[src/rtl/bus_terminal_fifo.sv]
// Per-terminal bus endpoint: a TX FIFO loaded by the host and drained by the bus
// through pndng/pop/D_pop, plus an address-filtered RX FIFO that captures bus
// push traffic for this terminal (or broadcast) and presents it to the host.
module bus_terminal_fifo #(
  parameter int unsigned pckg_sz   = 16,
  parameter int unsigned depth     = 8,
  parameter logic [7:0]  id        = 8'h00,
  parameter logic [7:0]  broadcast = 8'hFF
) (
  input  logic                      clk,
  input  logic                      reset,
  input  logic                      tx_wr,
  input  logic [pckg_sz-1:0]        tx_data,
  output logic                      tx_full,
  output logic [$clog2(depth):0]    tx_count,
  output logic [7:0]                tx_drop,
  output logic                      pndng,
  output logic [pckg_sz-1:0]        D_pop,
  input  logic                      pop,
  input  logic                      push,
  input  logic [pckg_sz-1:0]        D_push,
  output logic                      rx_valid,
  output logic [pckg_sz-1:0]        rx_data,
  input  logic                      rx_rd,
  output logic [$clog2(depth):0]    rx_count,
  output logic [7:0]                rx_ovf,
  output logic [7:0]                rx_miss,
  output logic                      pop_err
);

  localparam int unsigned AW = $clog2(depth);
  localparam int unsigned CW = AW + 1;
  localparam logic [CW-1:0] FULL_CNT = CW'(depth);

  logic [pckg_sz-1:0] tx_mem [depth];
  logic [pckg_sz-1:0] rx_mem [depth];
  logic [AW-1:0]      tx_rp, tx_wp, rx_rp, rx_wp;
  logic [CW-1:0]      tx_cnt_nxt, rx_cnt_nxt;

  logic tx_pop_ok, tx_wr_ok, tx_wr_drop, pop_bad;
  logic rx_hit, rx_rd_ok, rx_wr_ok, rx_lost, rx_filtered;

  // TX handshake decode; a full FIFO still takes a write when the bus pops the same cycle
  always_comb begin
    tx_pop_ok  = pop && pndng;
    pop_bad    = pop && !pndng;
    tx_wr_ok   = tx_wr && (!tx_full || tx_pop_ok);
    tx_wr_drop = tx_wr && !tx_wr_ok;
  end

  // RX address filter and handshake decode
  always_comb begin
    rx_hit      = push && ((D_push[pckg_sz-1 -: 8] == id) ||
                           (D_push[pckg_sz-1 -: 8] == broadcast));
    rx_filtered = push && !rx_hit;
    rx_rd_ok    = rx_rd && rx_valid;
    rx_wr_ok    = rx_hit && (!rx_full_q() || rx_rd_ok);
    rx_lost     = rx_hit && !rx_wr_ok;
  end

  function automatic logic rx_full_q();
    return rx_count == FULL_CNT;
  endfunction

  // Next occupancy values, shared by the count registers and the registered flags
  always_comb begin
    tx_cnt_nxt = tx_count;
    case ({tx_wr_ok, tx_pop_ok})
      2'b10:   tx_cnt_nxt = tx_count + 1'b1;
      2'b01:   tx_cnt_nxt = tx_count - 1'b1;
      default: tx_cnt_nxt = tx_count;
    endcase
    rx_cnt_nxt = rx_count;
    case ({rx_wr_ok, rx_rd_ok})
      2'b10:   rx_cnt_nxt = rx_count + 1'b1;
      2'b01:   rx_cnt_nxt = rx_count - 1'b1;
      default: rx_cnt_nxt = rx_count;
    endcase
  end

  // FIFO storage; contents are deliberately left untouched by reset
  always_ff @(posedge clk) begin
    if (tx_wr_ok) tx_mem[tx_wp] <= tx_data;
    if (rx_wr_ok) rx_mem[rx_wp] <= D_push;
  end

  // Pointers, occupancy and registered status flags
  always_ff @(posedge clk or posedge reset) begin
    if (reset) begin
      tx_rp    <= '0;
      tx_wp    <= '0;
      rx_rp    <= '0;
      rx_wp    <= '0;
      tx_count <= '0;
      rx_count <= '0;
      pndng    <= 1'b0;
      tx_full  <= 1'b0;
      rx_valid <= 1'b0;
    end else begin
      if (tx_wr_ok)  tx_wp <= tx_wp + 1'b1;
      if (tx_pop_ok) tx_rp <= tx_rp + 1'b1;
      if (rx_wr_ok)  rx_wp <= rx_wp + 1'b1;
      if (rx_rd_ok)  rx_rp <= rx_rp + 1'b1;
      tx_count <= tx_cnt_nxt;
      rx_count <= rx_cnt_nxt;
      pndng    <= (tx_cnt_nxt != '0);
      tx_full  <= (tx_cnt_nxt == FULL_CNT);
      rx_valid <= (rx_cnt_nxt != '0);
    end
  end

  // Saturating event counters and the sticky pop error flag
  always_ff @(posedge clk or posedge reset) begin
    if (reset) begin
      tx_drop <= '0;
      rx_ovf  <= '0;
      rx_miss <= '0;
      pop_err <= 1'b0;
    end else begin
      if (tx_wr_drop  && tx_drop != '1) tx_drop <= tx_drop + 8'd1;
      if (rx_lost     && rx_ovf  != '1) rx_ovf  <= rx_ovf  + 8'd1;
      if (rx_filtered && rx_miss != '1) rx_miss <= rx_miss + 8'd1;
      if (pop_bad) pop_err <= 1'b1;
    end
  end

  // First-word fall-through heads, forced to zero while the FIFO is empty
  always_comb begin
    D_pop   = pndng    ? tx_mem[tx_rp] : '0;
    rx_data = rx_valid ? rx_mem[rx_rp] : '0;
  end

endmodule

[config.mk]
export PLATFORM = ihp-sg13g2
export DESIGN_NAME = bus_terminal_fifo
export DESIGN_NICKNAME = d
export VERILOG_FILES = /design/src/rtl/bus_terminal_fifo.sv
export SDC_FILE = /design/constraint.sdc
export NUM_CORES = 1
export LEC_CHECK = 0
export ABC_AREA = 1
export BUFFER_PORTS_ARGS = -buffer_cell sg13g2_buf_2
export CORE_MARGIN = 20
export CORE_UTILIZATION = 54
export CTS_CLUSTER_SIZE = 7
export DETAILED_ROUTE_END_ITERATION = 10
export HOLD_SLACK_MARGIN = 0.02
export PLACE_DENSITY = 0.79
export SETUP_SLACK_MARGIN = 0.02
export SKIP_CTS_REPAIR_TIMING = 1
export SLEW_MARGIN = 20
export SYNTH_ARGS = -nofsm -noshare
export SYNTH_HDL_FRONTEND = slang
export SYNTH_SLANG_ARGS = --single-unit
[constraint.sdc]
create_clock -name clk -period 1.22 [get_ports clk]
set_input_delay 0.244 -clock clk [delete_from_list [all_inputs] [get_ports clk]]
set_output_delay 0.244 -clock clk [all_outputs]
set_load 0.02 [all_outputs]
==> impl_metrics.env, run 1 <==
export IMPL_max_stage_delay_ns=0.23
export IMPL_clkTransAtPathRegs_ns=0.02
export IMPL_start_util_pct=55.6
export IMPL_yosysSeqAreaShare_pct=58.3
export IMPL_path_depth=9
export IMPL_ys_types=26
export IMPL_yosys_area_top_type_share_pct=58.3
export IMPL_antenna_found_initial=0
export IMPL_cp_required_ns=0.98
export IMPL_rsz0062_at_grt="yes"
export IMPL_synth_top_area_cell="dfrbpq_1"
export IMPL_multi_input_area_mm2=0.00958
export IMPL_pwr_share_seq_pct=43.9
export IMPL_worst_pin_slew_ns=0.252
export IMPL_synth_xor_area_share_pct=1.59
export IMPL_drv_fanout=0
export IMPL_cts_made_buffers=53
export IMPL_synthTopCellsByCount="dfrbpq_1, nand2_1, o21ai_1"
export IMPL_die_h_um=257
export IMPL_grt_overflow=0
export IMPL_antenna_left=0
export IMPL_switching_share_pct=26.5
export IMPL_path_cells="buf_1 > buf_8 > inv_4 > buf_8 > nand2b_1 > nand3_1 > nand3_1 > and3_2 > buf_8"
export IMPL_grt_pass1_wl_um=78600
export IMPL_dieWidth_um=257
export IMPL_muxShareOfSynthArea_pct=0
export IMPL_power_density_mw_per_mm2=1140
export IMPL_seq_area_mm2=0.0149
export IMPL_cts_htree_levels=3
export IMPL_critPathArrivalTime_ns=1.34
export IMPL_metal4_length_um=2830
export IMPL_fmax_mhz=629
export IMPL_wire_per_inst_um=26.2
export IMPL_slew_viol_final=0
export IMPL_synthTopCellsByArea="dfrbpq_1, o21ai_1, nand2_1"
export IMPL_fill_cells=1755
export IMPL_coreArea_mm2=0.0459
export IMPL_track_usage_pct=9.92
export IMPL_wl_metal2_um=32700
export IMPL_yosysMostFrequentCell="dfrbpq_1"
export IMPL_end_kind="output pin"
export IMPL_drc=0
export IMPL_critical_path_class="flop to output pin"
export IMPL_first_pass_iters=5
export IMPL_clock_power_share_pct=23.5
export IMPL_period_minus_slack_ns=1.59
export IMPL_crit_top_cell="buf_8"
export IMPL_intPower_w=0.0293
export IMPL_drt_wl_total_um=56400
export IMPL_drive_above_1_share_pct=24.6
export IMPL_totalNegativeSetupSlack_ns=-19.35
export IMPL_cts_tree="done"
export IMPL_synth_compound_area_share_pct=13.8
export IMPL_worst_path_max_delay_cell="dfrbpq_2"
export IMPL_place_congestion=0.496
export IMPL_grt_max_degree=9
export IMPL_violations="setup timing"
export IMPL_rows=56
export IMPL_syn_inst=1550
export IMPL_netlist_area_mm2=0.0255
export IMPL_finalClockSkew_ns=0.00637
export IMPL_hold_viol_final=0
export IMPL_status="finished with violations"
export IMPL_synth_comb_area_leader="simple AND/OR/NAND/NOR gates"
export IMPL_maxCapViolations=0
export IMPL_cpLargestDelayFamily="buffers and inverters"
export IMPL_nets=2179
export IMPL_yosys_warnings=1
export IMPL_dr_wl_metal3_um=20800
export IMPL_setup_ws_ns=-0.369
export IMPL_peakVddDrop_mv=26.8
export IMPL_relSlewSlack_pct=90.0
export IMPL_min_period_over_period_pct=130
export IMPL_syn_avg_cell_area_um2=16.5
export IMPL_setup_viol=238
export IMPL_drt_iter0_drc=897
export IMPL_ioPinCount=106
export IMPL_port_buffers=105
export IMPL_die_area_mm2=0.0663
export IMPL_crit_buf_inv=5
export IMPL_clock_latency_ns=0.32
export IMPL_dp_hpwl_um=37800
export IMPL_vias=12668
export IMPL_dp_worst_setup_slack_ns=-0.334
export IMPL_cts_sinks=304
export IMPL_rr_worst_depth=11
export IMPL_root_buffer="buf_8"
export IMPL_critPathLaunchType="flop"
export IMPL_leakage_nw=1010
export IMPL_path_max_fanout=8
export IMPL_tapCellCount=0
export IMPL_first_global_vias=11695
export IMPL_min_path_type="input pin to flop"
export IMPL_whs_path_depth=2
export IMPL_switchingPower_w=0.0106
export IMPL_synth_simple_gate_area_share_pct=19.6
export IMPL_syn2layout_area_growth_pct=37.6
export IMPL_cts_buffer_depth=3
export IMPL_vias_per_cell=5.89
export IMPL_yosys_register_bits=304
export IMPL_synthFlopType="dfrbpq_1"
export IMPL_n_antenna_cell=0
export IMPL_combPwrFrac_pct=32.6
cell type report:
class	count	area share, %
clock inverter	1	0.0310
multi-input combinational	995	27.3
timing repair buffer	387	15.7
tie	256	5.29
inverter	144	2.40
sequential	304	42.4
clock buffer	62	6.91
kinds of logic (layout without fill, tap and decap cells):
logic type / after synthesis / in the layout
buf+inv: 250 / 594
simple gates: 589 / 589
flops: 304 / 304
other cells: 1 / 256
xor+xnor: 28 / 28
compound gates: 378 / 378
state kept, by name (all words and copies together) (netlist names), 3 cells and up:
name      flops
tx_count      4
rx_miss       8
tx_mem      128
rx_ovf        8
rx_wp         3
tx_wp         3
tx_drop       8
rx_mem      128
tx_rp         3
rx_rp         3
rx_count      4
per-stage QoR:
| stage | hold WS (ns) | power, W | utilization [%] | instance area [um^2] | instances |
|---|---|---|---|---|---|
| after floorplan | 0.265 | 0.0233 | - | 27700 | 1805 |
| after global placement | 0.275 | 0.0270 | 65.3 | 30000 | 2030 |
| after detailed placement | 0.279 | 0.0274 | 65.3 | 30000 | 2030 |
| after CTS | 0.126 | 0.0368 | 70.6 | 32400 | 2093 |
| after global routing | 0.124 | 0.0414 | 76.5 | 35100 | 2149 |
| final | 0.155 | 0.0399 | 76.5 | 35100 | 2149 |
power groups by stage:
stage                     combinational, W  clock (W)  sequential (W)
final                               0.0130    0.00937          0.0175
after global routing                0.0140    0.00975          0.0177
after CTS                           0.0100    0.00938          0.0174
after detailed placement           0.00990          0          0.0175
after global placement             0.00963          0          0.0174
after floorplan                    0.00592          0          0.0173
worst reg2reg max path, delay by kind of cell (launching register included):
kind | cells | stage delay [ns]
buffers and inverters | 3 | 0.31
DFF | 1 | 0.18
and+or+nand+nor | 8 | 0.73
path summary, 6_finish.rpt:
path                                   startpoint                endpoint  slack (ns)
hold reg to reg            tx_mem[4][0]$_DFFE_PP_  tx_mem[4][0]$_DFFE_PP_        0.28
setup / recovery             rx_rp[0]$_DFFE_PP0P_              rx_data[4]       -0.37
hold / removal                                pop     pop_err$_DFFE_PP0P_        0.16
setup reg to reg            rx_count[0]$_DFF_PP0_      rx_valid$_DFF_PP0_       -0.14
max in group asynchronous                   reset   rx_ovf[4]$_DFFE_PP0P_        0.65
min in group asynchronous                   reset  tx_drop[6]$_DFFE_PP0P_        0.18
layout by cell type (no fill, tap or decap):
cell,netlist,final
buf_8,3,111
o21ai_1,218,218
nor2_1,29,9
buf_4,7,34
nand4_1,4,4
a21o_1,2,2
buf_1,77,124
inv_4,0,7
nand2_2,6,77
inv_2,4,7
nand3_1,134,134
inv_1,140,130
nand2_1,246,175
xnor2_1,24,24
and3_1,33,15
nand3b_1,1,1
nor2b_1,7,5
a22oi_1,48,48
nor2_2,12,32
buf_16,0,63
nand2b_2,0,1
a21oi_1,110,65
inv_8,0,1
and3_2,0,18
nor3_1,11,4
a21oi_2,0,45
tiehi,1,256
buf_2,19,117
nor2b_2,0,2
dfrbpq_1,304,298
nand2b_1,105,104
and2_1,1,1
dfrbpq_2,0,6
nor3_2,0,7
xor2_1,4,4
layer usage:
layer   part of all wire, %  GRT usage (%)
Metal2                   58           27.2
Metal3                   37           13.9
Metal5                0.020              0
Metal4                  5.0         0.0395
(Power assumes the default switching activity.)
==> run 2, diff against run 1 <==
CAP_MARGIN = 20   (was unset)
SKIP_LAST_GASP = 1   (was unset)
==> run 2 against run 1 <==
Compared with the run above:
- the flow still finishes with violations (setup timing)
- flip-flop and latch count unchanged
- register-to-register slack improved by 0.05 ns
- critical path depth decreased by 1
- first-iteration DRC count decreased by 3.0%
- maximum frequency decreased by 2.0%
- critical path type unchanged
- largest cell class unchanged
==> impl_metrics.env, run 2 (same netlist as run 1, synthesis figures left out) <==
export IMPL_design_area_mm2=0.0350
export IMPL_path_max_fanout=8
export IMPL_die_area_mm2=0.0663
export IMPL_finalClockSkew_ns=0.00705
export IMPL_grt_overflow=0
export IMPL_wl_metal2_um=33100
export IMPL_coreArea_mm2=0.0459
export IMPL_tapCellCount=0
export IMPL_whs_path_depth=2
export IMPL_leakage_nw=1010
export IMPL_final_cell_mix="dfrbpq_1, tiehi, o21ai_1"
export IMPL_drv_fanout=0
export IMPL_drt_wl_total_um=57100
export IMPL_critPathLaunchType="flop"
export IMPL_first_pass_iters=4
export IMPL_dieWidth_um=257
export IMPL_rr_worst_depth=8
export IMPL_end_kind="output pin"
export IMPL_worst_pin_slew_ns=0.251
export IMPL_cp_required_ns=0.98
export IMPL_setup_ws_ns=-0.402
export IMPL_switchingPower_w=0.0107
export IMPL_rsz0062_at_grt="yes"
export IMPL_root_buffer="buf_8"
export IMPL_cts_htree_levels=3
export IMPL_wire_per_inst_um=26.6
export IMPL_grt_max_degree=9
export IMPL_vias=12689
export IMPL_metal4_length_um=2960
export IMPL_violations="setup timing"
export IMPL_multi_input_area_mm2=0.00953
export IMPL_r2r_slack_ns=-0.09
export IMPL_slew_viol_final=0
export IMPL_pwr_share_seq_pct=43.9
export IMPL_status="finished with violations"
export IMPL_maxCapViolations=0
export IMPL_track_usage_pct=9.92
export IMPL_ioPinCount=106
export IMPL_setup_viol=171
export IMPL_fill_cells=1782
export IMPL_relSlewSlack_pct=90.0
export IMPL_start_util_pct=55.6
export IMPL_clock_power_share_pct=23.6
export IMPL_grt_pass1_wl_um=78600
export IMPL_antenna_found_initial=0
export IMPL_rr_startpoint="pndng$_DFF_PP0_"
export IMPL_crit_path_start="rx_rp[0]$_DFFE_PP0P_"
export IMPL_hp_start="pop"
export IMPL_top_regs="rx_mem: 128 flops, tx_mem: 128 flops"
export IMPL_first_global_vias=11695
export IMPL_switching_share_pct=26.8
export IMPL_peakVddDrop_mv=22.1
export IMPL_rows=56
export IMPL_reg2reg_to="tx_mem[3][4]$_DFFE_PP_"
export IMPL_period_minus_slack_ns=1.62
export IMPL_n_antenna_cell=0
export IMPL_hold_viol_final=0
export IMPL_clock_latency_ns=0.32
export IMPL_nets=2179
export IMPL_critPathArrivalTime_ns=1.38
export IMPL_port_buffers=105
export IMPL_syn2layout_area_growth_pct=36.9
export IMPL_holdWs_ns=0.156
export IMPL_power_density_mw_per_mm2=1140
export IMPL_cts_sinks=304
export IMPL_min_path_type="input pin to flop"
export IMPL_final_common_cell="dfrbpq_1"
export IMPL_critical_path_class="flop to output pin"
export IMPL_vias_per_cell=5.90
export IMPL_min_period_over_period_pct=133
export IMPL_dr_wl_metal3_um=21000
export IMPL_total_power_w=0.0399
export IMPL_clkTransAtPathRegs_ns=0.02
export IMPL_die_h_um=257
export IMPL_drt_iter0_drc=870
export IMPL_seq_area_mm2=0.0149
export IMPL_combPwrFrac_pct=32.5
export IMPL_dp_hpwl_um=37800
export IMPL_fmax_mhz=617
export IMPL_drc=0
export IMPL_antenna_left=0
export IMPL_cts_buffer_depth=3
export IMPL_cts_made_buffers=53
export IMPL_min_to="pop_err$_DFFE_PP0P_"
export IMPL_cts_tree="done"
export IMPL_intPower_w=0.0292
export IMPL_drive_above_1_share_pct=23.7
export IMPL_dpl_cell_area_mm2=0.0300
export IMPL_place_congestion=0.496
## run 2: metal layers
metal | up-vias | global-route usage (%) | part of all wire, %
Metal1 | 6313 | - | -
Metal2 | 5866 | 27.2 | 58
Metal3 | 510 | 13.9 | 37
Metal4 | 0 | 0.0395 | 5.2
Metal5 | - | 0 | 0
## run 2: through the flow
stage	utilization (%)	setup TNS [ns]	cells	setup WS (ns)
floorplan	-	-7.31	1805	-0.101
global placement	65.3	-30.22	2030	-0.302
detailed placement	65.3	-39.16	2030	-0.334
CTS	70.6	-14.20	2093	-0.451
global route	76.1	-36.11	2149	-0.523
finish	76.1	-15.59	2149	-0.402
## run 2: worst max-delay path, stage by stage, from the launching register on
cell      delay [ns]
dfrbpq_2        0.22
nand2_1         0.06
inv_2           0.06
buf_8           0.09
buf_1           0.08
a22oi_1         0.13
nand3_1         0.16
and3_2          0.16
buf_8           0.09
## run 2: area by class of cell
cell class	count	share of cell area, %
sequential	304	42.6
tie	256	5.31
multi-input combinational	995	27.3
inverter	144	2.40
timing repair buffer	387	15.4
clock buffer	62	6.94
clock inverter	1	0.0311
## run 2: power groups by stage
stage	Clock [W]	Combinational [W]	Sequential, W
2_1_floorplan	0	0.00592	0.0173
3_3_place_gp	0	0.00963	0.0174
3_5_place_dp	0	0.00990	0.0175
4_1_cts	0.00938	0.0100	0.0174
5_1_grt	0.00978	0.0139	0.0177
6_report	0.00943	0.0129	0.0175
## run 2: worst max-delay path by stage
stage,to,cells after the start,slack [ns]
2_1_floorplan,rx_mem[3][10]$_DFFE_PP_,14,-0.10
3_3_place_gp,rx_mem[6][4]$_DFFE_PP_,14,-0.30
3_5_place_dp,rx_mem[6][4]$_DFFE_PP_,14,-0.33
4_1_cts,rx_data[13],7,-0.45
5_1_grt,rx_data[8],8,-0.52
6_report,rx_data[8],8,-0.40
==> run 3, diff against run 2 <==
--- a/config.mk
+++ b/config.mk
@@ -9,3 +9,2 @@
 export BUFFER_PORTS_ARGS = -buffer_cell sg13g2_buf_2
-export CAP_MARGIN = 20
 export CORE_MARGIN = 20
--- a/constraint.sdc
+++ b/constraint.sdc
@@ -3,2 +3,2 @@
 set_output_delay 0.244 -clock clk [all_outputs]
-set_load 0.02 [all_outputs]
+set_load 0.1 [all_outputs]
==> run 3 against run 2 <==
Compared with the run above:
- the run still ends with setup timing unresolved
- combinational power rose by 51%
- cell area rose by 2.9%
- first-iteration DRC count rose by 0.57%
- clock skew barely moved
- global-route usage rose by 0.16 points
- wire length fell by 1.3%
- critical path depth did not move
- sequential power barely moved
- clock-buffer cell count rose by 8
==> impl_metrics.env, run 3 (same netlist as run 1, synthesis figures left out) <==
export IMPL_grt_pass1_wl_um=79600
export IMPL_drive_above_1_share_pct=25.4
export IMPL_wire_per_inst_um=26.3
export IMPL_place_inst=2030
export IMPL_cts_htree_levels=3
export IMPL_coreArea_mm2=0.0459
export IMPL_worst_path_max_delay_cell="dfrbpq_2"
export IMPL_min_path_type="input pin to flop"
export IMPL_first_pass_iters=5
export IMPL_crit_buf_inv=4
export IMPL_fmax_mhz=615
export IMPL_critPathLaunchType="flop"
export IMPL_violations="setup timing"
export IMPL_drt_iter0_drc=875
export IMPL_end_kind="output pin"
export IMPL_fin_cells=2143
export IMPL_ioPinCount=106
export IMPL_top_regs="rx_mem: 128 flops, tx_mem: 128 flops"
export IMPL_totalNegativeSetupSlack_ns=-13.13
export IMPL_fill_cells=1659
export IMPL_port_buffers=105
export IMPL_cts_buffer_depth=3
export IMPL_intPower_w=0.0316
export IMPL_hold_viol_final=0
export IMPL_setup_viol=93
export IMPL_relSlewSlack_pct=89.4
export IMPL_n_antenna_cell=0
export IMPL_switchingPower_w=0.0148
export IMPL_critical_path_class="flop to output pin"
export IMPL_min_period_over_period_pct=133
export IMPL_combPwrFrac_pct=42.0
export IMPL_pwr_share_seq_pct=37.7
export IMPL_syn2layout_area_growth_pct=40.9
export IMPL_clock_power_share_pct=20.3
export IMPL_holdWs_ns=0.143
export IMPL_final_common_cell="dfrbpq_1"
export IMPL_finalClockSkew_ns=0.00684
export IMPL_cpLargestDelayFamily="buffers and inverters"
export IMPL_cts_sinks=304
export IMPL_worst_pin_slew_ns=0.267
export IMPL_dp_hpwl_um=39100
export IMPL_dp_worst_setup_slack_ns=-0.358
export IMPL_status="finished with violations"
export IMPL_design_area_mm2=0.0360
export IMPL_clkTransAtPathRegs_ns=0.03
export IMPL_power_density_mw_per_mm2=1290
export IMPL_setup_ws_ns=-0.405
export IMPL_first_global_vias=12002
export IMPL_grt_max_degree=9
export IMPL_clock_latency_ns=0.32
export IMPL_drt_wl_total_um=56300
export IMPL_switching_share_pct=31.9
export IMPL_cts_made_buffers=53
export IMPL_drc=0
export IMPL_multi_input_area_mm2=0.00950
export IMPL_place_congestion=0.488
export IMPL_cp_required_ns=0.98
export IMPL_antenna_found_initial=0
export IMPL_die_h_um=257
export IMPL_path_max_fanout=8
export IMPL_vias=12667
export IMPL_dpl_cell_area_mm2=0.0314
export IMPL_antenna_left=0
export IMPL_peakVddDrop_mv=45.3
export IMPL_final_cell_mix="dfrbpq_1, tiehi, o21ai_1"
export IMPL_grt_overflow=0
export IMPL_period_minus_slack_ns=1.62
export IMPL_root_buffer="buf_8"
export IMPL_seq_area_mm2=0.0149
export IMPL_dieWidth_um=257
export IMPL_path_cells="nand2_1 > inv_2 > buf_8 > buf_1 > a21oi_1 > nand3_1 > and3_2 > buf_16"
export IMPL_rsz0062_at_grt="yes"
export IMPL_vias_per_cell=5.91
export IMPL_leakage_nw=987
export IMPL_critPathArrivalTime_ns=1.38
export IMPL_max_stage_delay_ns=0.25
export IMPL_maxCapViolations=0
export IMPL_drv_fanout=0
export IMPL_tapCellCount=0
export IMPL_die_area_mm2=0.0663
export IMPL_start_util_pct=55.6
export IMPL_cts_tree="done"
export IMPL_rows=56
export IMPL_slew_viol_final=0
export IMPL_nets=2165
export IMPL_track_usage_pct=10.1
run 3: area by class of cell:
cell class	instances	share of cell area (%)
clock inverter	1	0.0303
multi-input combinational	995	26.4
inverter	144	2.43
clock buffer	70	6.90
timing repair buffer	373	17.6
sequential	304	41.5
tie	256	5.16
run 3: metal layers:
metal	wire length [um]	track usage, %	up-vias
Metal5	36	0	-
Metal4	3650	0.335	14
Metal3	20500	13.7	543
Metal2	32100	27.8	5811
Metal1	-	-	6299
run 3: worst paths after layout:
| path | startpoint | endpoint | slack [ns] | cells after the start |
|---|---|---|---|---|
| hold reg to reg | tx_drop[4]$_DFFE_PP0P_ | tx_drop[4]$_DFFE_PP0P_ | 0.28 | 1 |
| max in group asynchronous | reset | rx_miss[2]$_DFFE_PP0P_ | 0.70 | 3 |
| min in group asynchronous | reset | tx_drop[4]$_DFFE_PP0P_ | 0.35 | 3 |
| setup reg to reg | rx_valid$_DFF_PP0_ | rx_mem[6][7]$_DFFE_PP_ | -0.12 | 9 |
| hold / removal | pop | pop_err$_DFFE_PP0P_ | 0.14 | 2 |
| setup / recovery | rx_rp[0]$_DFFE_PP0P_ | rx_data[5] | -0.40 | 8 |
run 3: power groups by stage:
stage	clock [W]	sequential (W)	combinational, W
after floorplan	0	0.0184	0.00938
after global placement	0	0.0174	0.0178
after detailed placement	0	0.0175	0.0181
after CTS	0.00946	0.0174	0.0182
after global routing	0.00984	0.0177	0.0205
final	0.00944	0.0175	0.0195
run 3: through the flow:
stage,utilization (%),total power (W)
3_3_place_gp,68.4,0.0352
3_5_place_dp,68.4,0.0356
6_report,78.4,0.0464
4_1_cts,73.9,0.0452
2_1_floorplan,-,0.0278
5_1_grt,78.4,0.0480
